File: src/rtl/calc_key_pkg.sv
// Shared definitions for the calc key-event scheduler.
// Key codes: digits 0..9 are their own value, then PLUS, MINUS, EQUAL.
// The one-hot helper maps a key code onto the 13-bit out_* pulse layout.
package calc_key_pkg;

  localparam int KW = 4;

  localparam logic [KW-1:0] KEY_PLUS  = 4'd10;
  localparam logic [KW-1:0] KEY_MINUS = 4'd11;
  localparam logic [KW-1:0] KEY_EQUAL = 4'd12;

  typedef enum logic [1:0] {
    ST_IDLE  = 2'd0,
    ST_ISSUE = 2'd1,
    ST_GAP   = 2'd2
  } state_t;

  // Bit position equals key code: [9:0] digits, [10] plus, [11] minus, [12] equal.
  function automatic logic [12:0] key_onehot(input logic [KW-1:0] code);
    key_onehot = 13'd1 << code;
  endfunction

endpackage

File: src/rtl/calc_key_fifo.sv
// Purpose: DEPTH x W circular FIFO holding pending key codes for the scheduler.
// Latency: push visible (count/head) the cycle after the write; head read is combinational.
// Backpressure: push is ignored when full unless a pop happens in the same cycle.
// Ports:
//   i_clk, i_reset       clock, synchronous active-high reset
//   i_push, i_dat        write request and data
//   i_pop                remove head entry (ignored when empty)
//   i_flush              discard all entries (wins over push/pop)
//   o_dat                current head entry
//   o_full, o_empty      occupancy flags
//   o_count              number of stored entries
module calc_key_fifo #(
  parameter int DEPTH = 4,
  parameter int W     = 4,
  parameter int CW    = $clog2(DEPTH + 1)
) (
  input  logic          i_clk,
  input  logic          i_reset,
  input  logic          i_push,
  input  logic          i_pop,
  input  logic          i_flush,
  input  logic [W-1:0]  i_dat,
  output logic [W-1:0]  o_dat,
  output logic          o_full,
  output logic          o_empty,
  output logic [CW-1:0] o_count
);

  localparam int AW = (DEPTH > 1) ? $clog2(DEPTH) : 1;

  logic [W-1:0]  r_mem [DEPTH];
  logic [AW-1:0] r_wr_ptr;
  logic [AW-1:0] r_rd_ptr;
  logic [CW-1:0] r_count;
  logic          w_do_push;
  logic          w_do_pop;

  assign o_empty   = (r_count == '0);
  assign o_full    = (r_count == CW'(DEPTH));
  assign o_count   = r_count;
  assign o_dat     = r_mem[r_rd_ptr];
  assign w_do_pop  = i_pop & ~o_empty;
  // A simultaneous pop frees the slot the push needs.
  assign w_do_push = i_push & (~o_full | w_do_pop);

  // DEPTH is a power of two, so the pointers wrap by plain overflow.
  always_ff @(posedge i_clk) begin
    if (i_reset || i_flush) begin
      r_wr_ptr <= '0;
      r_rd_ptr <= '0;
      r_count  <= '0;
    end else begin
      if (w_do_push) r_wr_ptr <= r_wr_ptr + AW'(1);
      if (w_do_pop)  r_rd_ptr <= r_rd_ptr + AW'(1);
      case ({w_do_push, w_do_pop})
        2'b10:   r_count <= r_count + CW'(1);
        2'b01:   r_count <= r_count - CW'(1);
        default: r_count <= r_count;
      endcase
    end
  end

  always_ff @(posedge i_clk) begin
    if (w_do_push && !i_flush) r_mem[r_wr_ptr] <= i_dat;
  end

endmodule

File: src/rtl/calc_key_sched.sv
// Purpose: queue keypad pulses and replay them to calc one at a time, GAP idle cycles apart.
// Latency: key at cycle n into an idle, empty block -> one-cycle out_* pulse at n+2; CE at n+1.
// Backpressure: none upstream; events beyond a full queue or losing the priority pick set dropped.
// Ports:
//   i_clk, i_reset          clock, synchronous active-high reset
//   i_key_push[9:0]         digit pulses (bit i = digit i)
//   i_key_plus/minus/equal  operator pulses
//   i_key_ce                clear pulse: flush queue, emit out_ce, clear dropped
//   i_halt                  calc in HALT: queued keys are discarded instead of issued
//   o_out_*                 registered, mutually exclusive one-cycle pulses to calc
//   o_busy                  queue non-empty or FSM not idle
//   o_fill                  queue occupancy
//   o_dropped               sticky lost-event flag
module calc_key_sched
  import calc_key_pkg::*;
#(
  parameter int DEPTH = 4,
  parameter int GAP   = 2,
  parameter int CW    = $clog2(DEPTH + 1)
) (
  input  logic          i_clk,
  input  logic          i_reset,
  input  logic [9:0]    i_key_push,
  input  logic          i_key_plus,
  input  logic          i_key_minus,
  input  logic          i_key_equal,
  input  logic          i_key_ce,
  input  logic          i_halt,
  output logic [9:0]    o_out_push,
  output logic          o_out_plus,
  output logic          o_out_minus,
  output logic          o_out_equal,
  output logic          o_out_ce,
  output logic          o_busy,
  output logic [CW-1:0] o_fill,
  output logic          o_dropped
);

  localparam int GW = (GAP < 2) ? 1 : $clog2(GAP + 1);

  state_t        r_state;
  state_t        w_state_nxt;
  logic [GW-1:0] r_gap;
  logic [GW-1:0] w_gap_nxt;
  logic [13:0]   r_out;
  logic [13:0]   w_out_nxt;
  logic          r_dropped;
  logic          w_dropped_nxt;

  logic [12:0]   w_keys;
  logic          w_key_vld;
  logic          w_multi;
  logic [KW-1:0] w_key_code;
  logic          w_push;
  logic          w_pop;
  logic          w_issue;
  logic [KW-1:0] w_head;
  logic          w_full;
  logic          w_empty;
  logic [CW-1:0] w_count;

  // Same bit layout as key codes, so the priority pick is just an index.
  assign w_keys    = {i_key_equal, i_key_minus, i_key_plus, i_key_push};
  assign w_key_vld = |w_keys;
  // More than one bit set: clearing the lowest set bit leaves something.
  assign w_multi   = |(w_keys & (w_keys - 13'd1));

  // Priority EQUAL > PLUS > MINUS > highest digit; later assignments win.
  always_comb begin
    w_key_code = '0;
    for (int i = 0; i < 10; i++) begin
      if (i_key_push[i]) w_key_code = KW'(i);
    end
    if (i_key_minus) w_key_code = KEY_MINUS;
    if (i_key_plus)  w_key_code = KEY_PLUS;
    if (i_key_equal) w_key_code = KEY_EQUAL;
  end

  // CE discards the key captured alongside it.
  assign w_push = w_key_vld & ~i_key_ce & (~w_full | w_pop);

  calc_key_fifo #(
    .DEPTH (DEPTH),
    .W     (KW),
    .CW    (CW)
  ) u_fifo (
    .i_clk   (i_clk),
    .i_reset (i_reset),
    .i_push  (w_push),
    .i_pop   (w_pop),
    .i_flush (i_key_ce),
    .i_dat   (w_key_code),
    .o_dat   (w_head),
    .o_full  (w_full),
    .o_empty (w_empty),
    .o_count (w_count)
  );

  always_ff @(posedge i_clk) begin
    if (i_reset) begin
      r_state   <= ST_IDLE;
      r_gap     <= '0;
      r_out     <= '0;
      r_dropped <= 1'b0;
    end else begin
      r_state   <= w_state_nxt;
      r_gap     <= w_gap_nxt;
      r_out     <= w_out_nxt;
      r_dropped <= w_dropped_nxt;
    end
  end

  // r_gap is loaded with GAP as the pulse is registered and counts down through
  // the pulse cycle itself, so IDLE is re-entered exactly GAP cycles after the
  // pulse and the next pulse lands GAP+1 cycles after the previous one.
  always_comb begin
    w_state_nxt   = r_state;
    w_gap_nxt     = r_gap;
    w_pop         = 1'b0;
    w_issue       = 1'b0;
    w_out_nxt     = '0;
    w_dropped_nxt = r_dropped;

    if (i_key_ce) begin
      w_state_nxt   = ST_GAP;
      w_gap_nxt     = GW'(GAP);
      w_out_nxt     = 14'b1 << 13;
      w_dropped_nxt = 1'b0;
    end else begin
      case (r_state)
        ST_IDLE: begin
          if (!w_empty) begin
            w_pop = 1'b1;
            // In HALT the head is discarded silently and the FSM stays idle.
            if (!i_halt) begin
              w_issue     = 1'b1;
              w_state_nxt = ST_ISSUE;
              w_gap_nxt   = GW'(GAP);
            end
          end
        end
        ST_ISSUE, ST_GAP: begin
          w_gap_nxt   = (r_gap != '0) ? r_gap - GW'(1) : '0;
          w_state_nxt = (r_gap <= GW'(1)) ? ST_IDLE : ST_GAP;
        end
        default: begin
          w_state_nxt = ST_IDLE;
          w_gap_nxt   = '0;
        end
      endcase

      if (w_issue) w_out_nxt = {1'b0, key_onehot(w_head)};
      if (w_multi || (w_key_vld && w_full && !w_pop)) w_dropped_nxt = 1'b1;
    end
  end

  assign o_out_push  = r_out[9:0];
  assign o_out_plus  = r_out[10];
  assign o_out_minus = r_out[11];
  assign o_out_equal = r_out[12];
  assign o_out_ce    = r_out[13];
  assign o_fill      = w_count;
  assign o_busy      = (w_count != '0) | (r_state != ST_IDLE);
  assign o_dropped   = r_dropped;

endmodule

File: config.mk
export PLATFORM = ihp-sg13g2
export DESIGN_NAME = calc_key_sched
export DESIGN_NICKNAME = d
export VERILOG_FILES = /design/src/rtl/calc_key_pkg.sv /design/src/rtl/calc_key_fifo.sv /design/src/rtl/calc_key_sched.sv
export SDC_FILE = /design/constraint.sdc
export NUM_CORES = 1
export LEC_CHECK = 0
export BUFFER_PORTS_ARGS = -buffer_cell sg13g2_buf_4
export CAP_MARGIN = 20
export CORE_MARGIN = 20
export CORE_UTILIZATION = 30
export CTS_BUF_LIST = sg13g2_buf_8
export DETAILED_ROUTE_END_ITERATION = 7
export PLACE_DENSITY_LB_ADDON = 0.2
export REMOVE_ABC_BUFFERS = 1
export SYNTH_ARGS = -nofsm -noshare
export SYNTH_HDL_FRONTEND = slang
export SYNTH_HIERARCHICAL = 1
export SYNTH_SLANG_ARGS = --single-unit
File: constraint.sdc
create_clock -name i_clk -period 1.93 [get_ports i_clk]
set_clock_uncertainty 0.1 [all_clocks]
set_input_delay 0.386 -clock i_clk [delete_from_list [all_inputs] [get_ports i_clk]]
set_output_delay 0.386 -clock i_clk [all_outputs]
set_load 0.05 [all_outputs]
# After elaboration in Yosys (flattened, before gate mapping)
# Memories as Yosys holds them, arrays and structs flattened. A register that Yosys moved wholly into a read port is not among the register bits.
# Cells that the tools add are included.
# Widths: inputs -> output; s select.
# totals
ff_bits	26
ramBits	16
in_bits	17
word_cells	97
memories	1
# memory_table
name	depth	word_bits	rd	rd_clocked_by_memory_dff	wr	line_no	text
u_fifo.r_mem	4	4	1	1	1	calc_key_fifo.sv:31	logic [W-1:0] r_mem [DEPTH];
# classes
add_sub_neg	6
order_cmp	1
eq_ne	9
shifts	1
mux	37
bitwise_logic	12
reduce_logical	20
# op_table
op	count
$mux 4	11
$reduce_or 13->1	2
$mux 2	10
$mux 14	1
$and 13x13->13	1
$mux 13	1
$shl 1x4->13 const A	1
$sub 13x1->13 const B	1
$mux 1	11
$pmux 2 s2	2
$ne 3x3->1 const B	2
$pmux 3 s2	1
$reduce_bool 2->1	3
$add 2x1->2 const B	2
$and 1x1->1	4
$eq 2x1->1 const B	2
$eq 2x2->1 const B	2
$ne 2x2->1 const B	2
$not 1->1	4
$reduce_and 2->1	2
$reduce_or 2->1	2
$add 3x1->3 const B	1
$eq 3x3->1 const B	1
$logic_and 1x1->1	3
other kinds (10)	14

# Depth between registers and ports, before layout
# Gate-level depths: netlist of run 1.
# logic_depth
word_depth	12
ltp_mapped	10

# Modules after synthesis
# Netlist of run 1, hierarchy kept.
# by_module_without_submodules
mod	instances	cells_each	area_each_um2	seq_area_each_um2
calc_key_fifo	1	98	2195.4	1224.7
calc_key_sched	1	110	1789.0	930.8

# Worst setup path after synthesis of run 1
# No wires, ideal clock.
# synth_timing
path_type	register -> register
startpoint	reg u_fifo.r_count[1] (netlist: u_fifo/o_count[1])
endpoint	mem u_fifo.r_mem[2][0]
setup_ns	0.118
arrival_ns	1.654
slack_ns	0.058
stages_incl_launch_ff	10
path_buffers	1
synth_period_minus_slack_ns	1.872
cell_sequence	dfrbpq_1 buf_8 nor3_1 o21ai_1 inv_1 nor3_1 inv_2 nor2_2 nand4_1 mux2_1
# synth_via
elab_chain_cells	11
# synth_lines
element	line_no	text
start, declared	calc_key_fifo.sv:34	logic [CW-1:0] r_count;
start signal, assigned	calc_key_fifo.sv:56	2'b10: r_count <= r_count + CW'(1);
start signal, assigned	calc_key_fifo.sv:57	2'b01: r_count <= r_count - CW'(1);
start signal, assigned	calc_key_fifo.sv:58	default: r_count <= r_count;
$logic_not 3->1	calc_key_fifo.sv:38	assign o_empty = (r_count == '0);
via w_empty	calc_key_sched.sv:59	logic w_empty;
$mux 1	calc_key_sched.sv:132	if (!w_empty) begin
$mux 1	calc_key_sched.sv:130	case (r_state)
$mux 1 (2 in a row)	calc_key_sched.sv:124	if (i_key_ce) begin
$or 1x1->1	calc_key_sched.sv:80	assign w_push = w_key_vld & ~i_key_ce & (~w_full | w_pop);
$and 1x1->1	calc_key_sched.sv:80	
via w_push	calc_key_sched.sv:54	logic w_push;
$and 1x1->1	calc_key_fifo.sv:44	assign w_do_push = i_push & (~o_full | w_do_pop);
$logic_and 1x1->1	calc_key_fifo.sv:64	if (w_do_push && !i_flush) r_mem[r_wr_ptr] <= i_dat;
$mux 1	calc_key_fifo.sv:64	
$mux 1 (implied by the code)	calc_key_fifo.sv:64	
end, declared	calc_key_fifo.sv:31	
# The timed path passes the listed nets, and every way through them passes these cells. The select of a mux whose other input is x is not followed.

# Worst setup path after layout of run 1
# layout_timing
startpoint	reg u_fifo.r_count[2] (netlist: u_fifo/o_count[2])
endpoint	mem u_fifo.r_mem[0][3]
# layout_lines
element	line_no	text
$eq 3x3->1	calc_key_fifo.sv:39	assign o_full = (r_count == CW'(DEPTH));
via w_full	calc_key_sched.sv:58	logic w_full;
$not 1->1	calc_key_sched.sv:80	
$or 1x1->1	calc_key_sched.sv:80	
$and 1x1->1	calc_key_sched.sv:80	
via w_push	calc_key_sched.sv:54	
$and 1x1->1	calc_key_fifo.sv:44	
$logic_and 1x1->1	calc_key_fifo.sv:64	
$mux 1	calc_key_fifo.sv:64	
$mux 1 (implied by the code)	calc_key_fifo.sv:64	
# The timed path passes the listed nets, and every way through them passes these cells. The select of a mux whose other input is x is not followed.

==> parameters.txt, run 1 <==
Parameter                              Value

Detailed routing
  Number of DRC violations after detailed-routing iteration 0 ... 56
  Routed length per instance ... 21.8 um
  Number of vias per cell ... 5.41
  Antenna-violating nets left ... 0
  DR vias ... roughly 1600
  Post-route DRC ... 0
  Routed WL ... 6600 um
  Number of iterations in the first detailed-routing pass ... 4

Synth
  Mapped Area ... 3980 um2
  Synth Instances ... ~210
  Most repeated cell in the gate-level netlist after synthesis ... sg13g2_dfrbpq_1
  Post-synthesis compound-gate area fraction ... 7.74%
  Top cell type's share of synthesized area ... between 50% and 60%
  Number of storage elements in the synthesis netlist ... 44
  Synth top cells by count ... sg13g2_dfrbpq_1, sg13g2_nor2_1, sg13g2_a21oi_1, sg13g2_mux2_1
  Mux share of post-synthesis cell area ... 11.1%
  Post-synth top area cell ... sg13g2_dfrbpq_1
  Leading cell types by total area after synthesis ... sg13g2_dfrbpq_1, sg13g2_mux2_1, sg13g2_mux4_1
  YS warnings ... 4
  Number of unique standard cell types used by synthesis ... 36
  Post-synthesis simple-gate area fraction ... between 20% and 30%
  Dominant combinational cell family by area after synthesis ... simple AND/OR/NAND/NOR gates
  Post-Synthesis Mean Instance Area ... 19.2 um2
  Synthesized-area fraction occupied by xor and xnor cells ... 2.19%
  Top flip-flop cell by instance count after synthesis ... sg13g2_dfrbpq_1
  Sequential share of the synthesized area ... 54.1%

GRT
  Number of global-route vias before repair ... 1749
  Initial antenna violation count ... 0
  Maximum number of pins on one net before global-route repair ... 9
  Total congestion overflow ... 0
  Total routing usage reported by global routing ... 4.12%
  Global-route wire length before repair ... 10800 um

Clocking
  Number of buffers added by the clock tree synthesis step ... 9
  Number of clock sinks seen by CTS ... 44
  Clock latency on the worst-skew pair ... about 0.17 ns
  Number of buffers between clock root and the deepest sink ... 2
  Resized cells post-CTS ... 0
  Post-CTS Setup Repair Bufs ... 0
  CTS tree ... built
  Clock edge transition at the registers on the reported setup and hold paths ... around 0.03 ns
  Cell chosen for the clock root ... sg13g2_buf_8
  Hold_buf cts ... 0
  Maximum level of the CTS H-tree ... 3

Timing
  Crit path setup slack, layout ... 0.320 ns
  Count of final setup violators ... 0
  RSZ-0062 raised after global routing ... false
  Post-layout min period ... 1.61 ns
  Final max-slew violation count ... 0
  Part of the cycle the worst path needs ... 83.4%
  Sum of negative setup slack ... 0 ns
  Actual transition at the worst max-transition pin ... 0.210 ns
  Final hold violations ... 0
  Max-fanout violation count ... 0
  Maximum clock rate ... just over 600 MHz
  Max transition margin ... 91.6%
  Post-route worst hold slack ... about 0.22 ns

Hold path
  Path category of the worst min-delay check ... register to register

Final layout
  Area added between synthesis and finish ... 26.7%
  Ant diodes ... 0
  Fin nets ... 318
  Fraction of final layout cells sized beyond drive strength 1 ... 18.5%

Floorplan
  Inserted tap cell count ... 0
  Count of boundary I/O pins ... 36
  Starting Density ... a little under a third
  Area of the die ... 24100 um2
  Die Span Y ... about 160 um
  Core area ... 12600 um2
  Die outline width ... ~160 um
  Number of rows created at floorplan ... 29

Power
  Areal power density over the cells ... between 400 and 500 nW/um2
  Combinational Power Share ... 7.4%
  Reg power frac ... 64.2%
  Internal power of the cells ... 1720 uW
  Sw Pwr ... around 330 uW
  Clock share of power ... about 28%
  Total leakage power ... just under 0.5 uW
  Switching share of power ... 16.0%
  Worst IR Drop VDD ... 0.00272 V

Placed design
  HPWL reported at the end of detailed placement ... 5140 um
  Pre-CTS setup slack ... 0.198 ns
  # port buffers ... 35
  Routability-driven placement congestion ratio ... 0.474

Setup path
  Data arrival time of the critical path ... 1.57 ns
  Max Fanout on Critical Path ... 8
  Critical path class ... register to register
  Required time at the worst-slack endpoint ... about 1.9 ns
  Sort of element at the end of the critical path ... register
  Setup crit start kind ... register

Status
  Outcome ... complete, no violations

Run
  Count of max-cap constraint violations ... 0
[cell type report]
type / count / area [um2]
multi-input cells: 147 / 1700
flip-flops and latches: 44 / 2160
tie cells: 44 / 319
clock inverters: 4 / 21.8
repair buffers: 44 / 573
inverters: 11 / 63.5
clock buffers: 9 / 212
fillers: 789 / 7530
[layout by cell type, fill, tap and decap left out, types with 4 or more instances in the layout]
cell             synthesis  routed
sg13g2_o21ai_1          11      11
sg13g2_nand3_1           5       5
sg13g2_nand2_1           7       7
sg13g2_nor3_1           11      11
sg13g2_buf_1             2       9
sg13g2_a21oi_1          16      16
sg13g2_buf_8             1       9
sg13g2_tiehi             2      44
sg13g2_dfrbpq_1         44      44
sg13g2_nor2b_1           6       6
sg13g2_mux2_1           16      16
sg13g2_or2_1             8       8
sg13g2_mux4_1            4       4
sg13g2_buf_4             0      35
sg13g2_inv_1             9      13
sg13g2_nor2_1           21      21
[worst max-delay path, cell delays in order, from the launching register on]
cell and delay, ns:
sg13g2_dfrbpq_1 0.24, sg13g2_nor2b_2 0.14, sg13g2_nor2b_1 0.08, sg13g2_o21ai_1 0.07, sg13g2_inv_1 0.06, sg13g2_nor3_1 0.18, sg13g2_inv_2 0.07, sg13g2_nor2_2 0.10
sg13g2_and4_1 0.26, sg13g2_mux2_1 0.19
[metrics by stage]
step	total power (uW)	cells	cell area (um2)	utilization (%)
2_1_floorplan	1420	246	4240	-
3_3_place_gp	1470	290	4820	38.3
3_5_place_dp	1470	290	4820	38.3
4_1_cts	2070	303	5050	40.2
5_1_grt	2110	303	5050	40.2
6_report	2040	303	5050	40.2
[power groups by stage]
stage	registers [uW]	clock network (uW)	logic [uW]
floorplan	1320	0	93.8
global route	1320	631	166
global placement	1320	0	149
detailed placement	1320	0	149
CTS	1310	602	150
finish	1310	582	150
[kinds of logic after synthesis]
group / count (synthesis)
and+or+nand+nor: 89
DFF: 44
other: 2
xor gates and xnor gates: 6
muxes: 20
buffers and inverters: 15
AOI/OAI and AO/OA: 32
[per-layer routing]
layer,track usage [%],wire (um),vias to the layer above
Metal1,-,-,915
Metal2,10.9,3750,711
Metal3,6.19,2820,12
Metal4,0,31,0
Metal5,0,0,-
[final timing paths]
check,startpoint,endpoint,slack (ns),cells after the start
worst max-delay path,u_fifo/o_count[2],u_fifo/r_mem[0][3],0.32,9
worst max register to register,u_fifo/o_count[2],u_fifo/r_mem[0][3],0.32,9
worst min register to register,u_fifo/r_mem[2][0],u_fifo/r_mem[2][0],0.22,1
worst min-delay path,u_fifo/r_mem[2][0],u_fifo/r_mem[2][0],0.22,1
[flip-flops by register name, summed over array words and instances, names as in the netlist, named ones only]
name	flops
u_fifo/r_mem	16
u_fifo/r_rd_ptr	2
r_gap	2
r_out	14
u_fifo/r_wr_ptr	2
u_fifo/o_count	3
r_state	2
o_dropped	1
Note: power is estimated with default switching activity, not from simulation.
==> run 2, diff against run 1 <==
==> constraint.sdc (replaced) <==
create_clock -name i_clk -period 1.3 [get_ports i_clk]
set_clock_uncertainty 0.1 [all_clocks]
set_input_delay 0.26 -clock i_clk [delete_from_list [all_inputs] [get_ports i_clk]]
set_output_delay 0.26 -clock i_clk [all_outputs]
set_load 0.05 [all_outputs]
==> run 2 against run 1 <==
- the run now ends with negative setup slack unresolved
- fmax up 16%
- clock power grew 47%
- first-iteration DRC count decreased by 41%
- flip-flop and latch count unchanged
- routed wire length is 6.8% higher
- non-clock buffer count rose by 57
- critical endpoint is now u_fifo/r_mem[3][0]
- highest routed layer unchanged
==> parameters.txt, run 2 (synthesized netlist as in run 1, its figures left out) <==
Parameter                              Value

Timing
  Crit path setup slack, layout ... -0.0898 ns (-0.410 ns)
  RSZ-0062 raised after global routing ... true
  Maximum clock rate ... 720 MHz (+16%)
  Final max-slew violation count ... 0 (unchanged)
  Actual transition at the worst max-transition pin ... 0.210 ns (-0.000102 ns)
  Count of final setup violators ... 24 (+24)
  Part of the cycle the worst path needs ... 107% (+23 points)
  Max transition margin ... 91.6% (about the same)
  Sum of negative setup slack ... -1.27 ns (-1.27 ns)
  Max-fanout violation count ... 0 (unchanged)
  Post-layout min period ... 1.39 ns (-0.220 ns)
  Final hold violations ... 0 (unchanged)

GRT
  Global-route wire length before repair ... 11800 um (+9.2%)
  Total congestion overflow ... 0 (unchanged)
  Maximum number of pins on one net before global-route repair ... 9 (unchanged)
  Number of global-route vias before repair ... 2011 (+15%)
  Total routing usage reported by global routing ... 4.36% (+0.24 points)
  Initial antenna violation count ... 0 (unchanged)

Detailed routing
  Routed WL ... 7050 um (+6.8%)
  Number of DRC violations after detailed-routing iteration 0 ... 33 (-41%)
  Number of iterations in the first detailed-routing pass ... 4 (unchanged)
  Routed length per instance ... 19.6 um (-10%)
  Post-route DRC ... 0 (unchanged)
  Antenna-violating nets left ... 0 (unchanged)
  Number of vias per cell ... 5.09 (-5.9%)
  DR vias ... 1832 (+12%)

Placed design
  HPWL reported at the end of detailed placement ... 5400 um (+5.0%)
  # port buffers ... 35 (unchanged)
  Routability-driven placement congestion ratio ... 0.474 (about the same)

Final layout
  Total of fill cells in the finished design ... 763 (-3.3%)
  Fraction of the core area covered by cells at the end of the flow ... 44.8% (+4.6 points)
  Most frequent standard cell in the layout excluding fill and tap cells ... sg13g2_buf_1
  Commonest cells after routing, fill and taps aside ... sg13g2_buf_1, sg13g2_tiehi, sg13g2_dfrbpq_1
  Area added between synthesis and finish ... 41.3%
  Fin nets ... 375 (+18%)
  Number of flip-flops in the largest register ... 16 (unchanged)
  Biggest register ... u_fifo/r_mem
  Ant diodes ... 0 (unchanged)
  Fraction of final layout cells sized beyond drive strength 1 ... 24.7% (+6.2 points)

Floorplan
  Number of rows created at floorplan ... 29 (unchanged)
  Area of the die ... 24100 um2 (unchanged)
  Die outline width ... 155 um (unchanged)
  Die Span Y ... 155 um (unchanged)
  Count of boundary I/O pins ... 36 (unchanged)
  Starting Density ... 31.7% (unchanged)
  Core area ... 12600 um2 (unchanged)
  Inserted tap cell count ... 0 (unchanged)

Clocking
  CTS tree ... built
  Clock latency on the worst-skew pair ... 0.17 ns (about the same)
  Clock edge transition at the registers on the reported setup and hold paths ... 0.03 ns (about the same)
  Number of buffers between clock root and the deepest sink ... 2 (unchanged)
  Number of buffers added by the clock tree synthesis step ... 9 (unchanged)
  Cell chosen for the clock root ... sg13g2_buf_8
  Hold_buf cts ... 0 (unchanged)
  Maximum level of the CTS H-tree ... 3 (unchanged)
  Number of clock sinks seen by CTS ... 44 (unchanged)

Status
  Violations in the final reports ... negative setup slack
  Outcome ... complete, but fails checks

Setup path
  Count of buffer and inverter cells on the critical path ... 4 (+2)
  Required time at the worst-slack endpoint ... 1.25 ns (-0.64 ns)
  Critical path class ... register to register
  Ordered cell list for the critical path ... or2_1, o21ai_1, inv_1, nor3_2, inv_2, nor2_2, buf_1, nand4_1, buf_4, mux2_1
  Max Fanout on Critical Path ... 4 (-4)
  Setup crit start kind ... register
  Data arrival time of the critical path ... 1.34 ns (-0.23 ns)
  Sort of element at the end of the critical path ... register
  CP top delay family ... simple AND/OR/NAND/NOR gates
  Slowest stage cell on the critical path ... sg13g2_dfrbpq_1
  Stage delay of the slowest cell on the critical path ... 0.18 ns (-0.08 ns)

Power
  Worst IR Drop VDD ... 0.00437 V (+61%)
  Total leakage power ... 0.464 uW (-6.3%)
  Areal power density over the cells ... 546 nW/um2 (+35%)

Hold path
  Path category of the worst min-delay check ... primary input to register

Run
  Count of max-cap constraint violations ... 0 (unchanged)
-- run 2: path summary, 6_finish.rpt --
kind / startpoint / end / depth (start not counted) / slack (ns)
setup / recovery: r_state[0] / u_fifo/r_mem[3][0] / 10 / -0.09
hold / removal: i_reset / r_out[13] / 2 / 0.13
setup reg to reg: r_state[0] / u_fifo/r_mem[3][0] / 10 / -0.09
hold reg to reg: r_gap[1] / r_gap[1] / 2 / 0.21
-- run 2: layout make-up --
class | count | area [um2] | area share, %
tie cells | 44 | 319 | 5.67
clock buffers | 9 | 212 | 3.77
clock inverters | 4 | 21.8 | 0.387
repair buffers | 101 | 1040 | 18.4
inverters | 11 | 63.5 | 1.13
flip-flops and latches | 44 | 2160 | 38.4
multi-input cells | 147 | 1820 | 32.2
-- run 2: worst register-to-register path, stage by stage (launching register included) --
cell,delay [ns]
sg13g2_dfrbpq_1,0.18
sg13g2_or2_1,0.11
sg13g2_o21ai_1,0.13
sg13g2_inv_1,0.06
sg13g2_nor3_2,0.10
sg13g2_inv_2,0.05
sg13g2_nor2_2,0.09
sg13g2_buf_1,0.09
sg13g2_nand4_1,0.11
sg13g2_buf_4,0.12
sg13g2_mux2_1,0.13
-- run 2: per-layer routing --
metal	routed length (um)	track usage (%)	up-vias
Metal1	-	-	1032
Metal3	3050	6.86	16
Metal5	0	0	-
Metal4	84	0.0960	0
Metal2	3910	11.0	784
-- run 2: repair_timing --
| item | CTS | global route |
|---|---|---|
| endpoints found under the setup margin | 23 | 34 |
| gates resized for setup | 12 | 16 |
| pin swaps | 8 | 13 |
| setup buffers | 18 | 14 |
-- run 2: through the flow --
step / setup WS (ns) / instances / hold WS [ns] / total power (uW) / area [um2]
detailed placement: -0.368 / 323 / 0.209 / 2210 / 5060
floorplan: -0.597 / 246 / 0.185 / 2100 / 4240
finish: -0.0898 / 360 / 0.129 / 3070 / 5630
global placement: -0.330 / 323 / 0.208 / 2210 / 5060
CTS: -0.0678 / 354 / 0.121 / 3090 / 5510
global route: -0.213 / 360 / 0.122 / 3180 / 5630
-- run 2: power breakdown --
part / switching [uW] / internal [uW] / total, uW
combinational: 134 / 136 / 269
sequential: 26.6 / 1920 / 1950
clock: 337 / 517 / 855
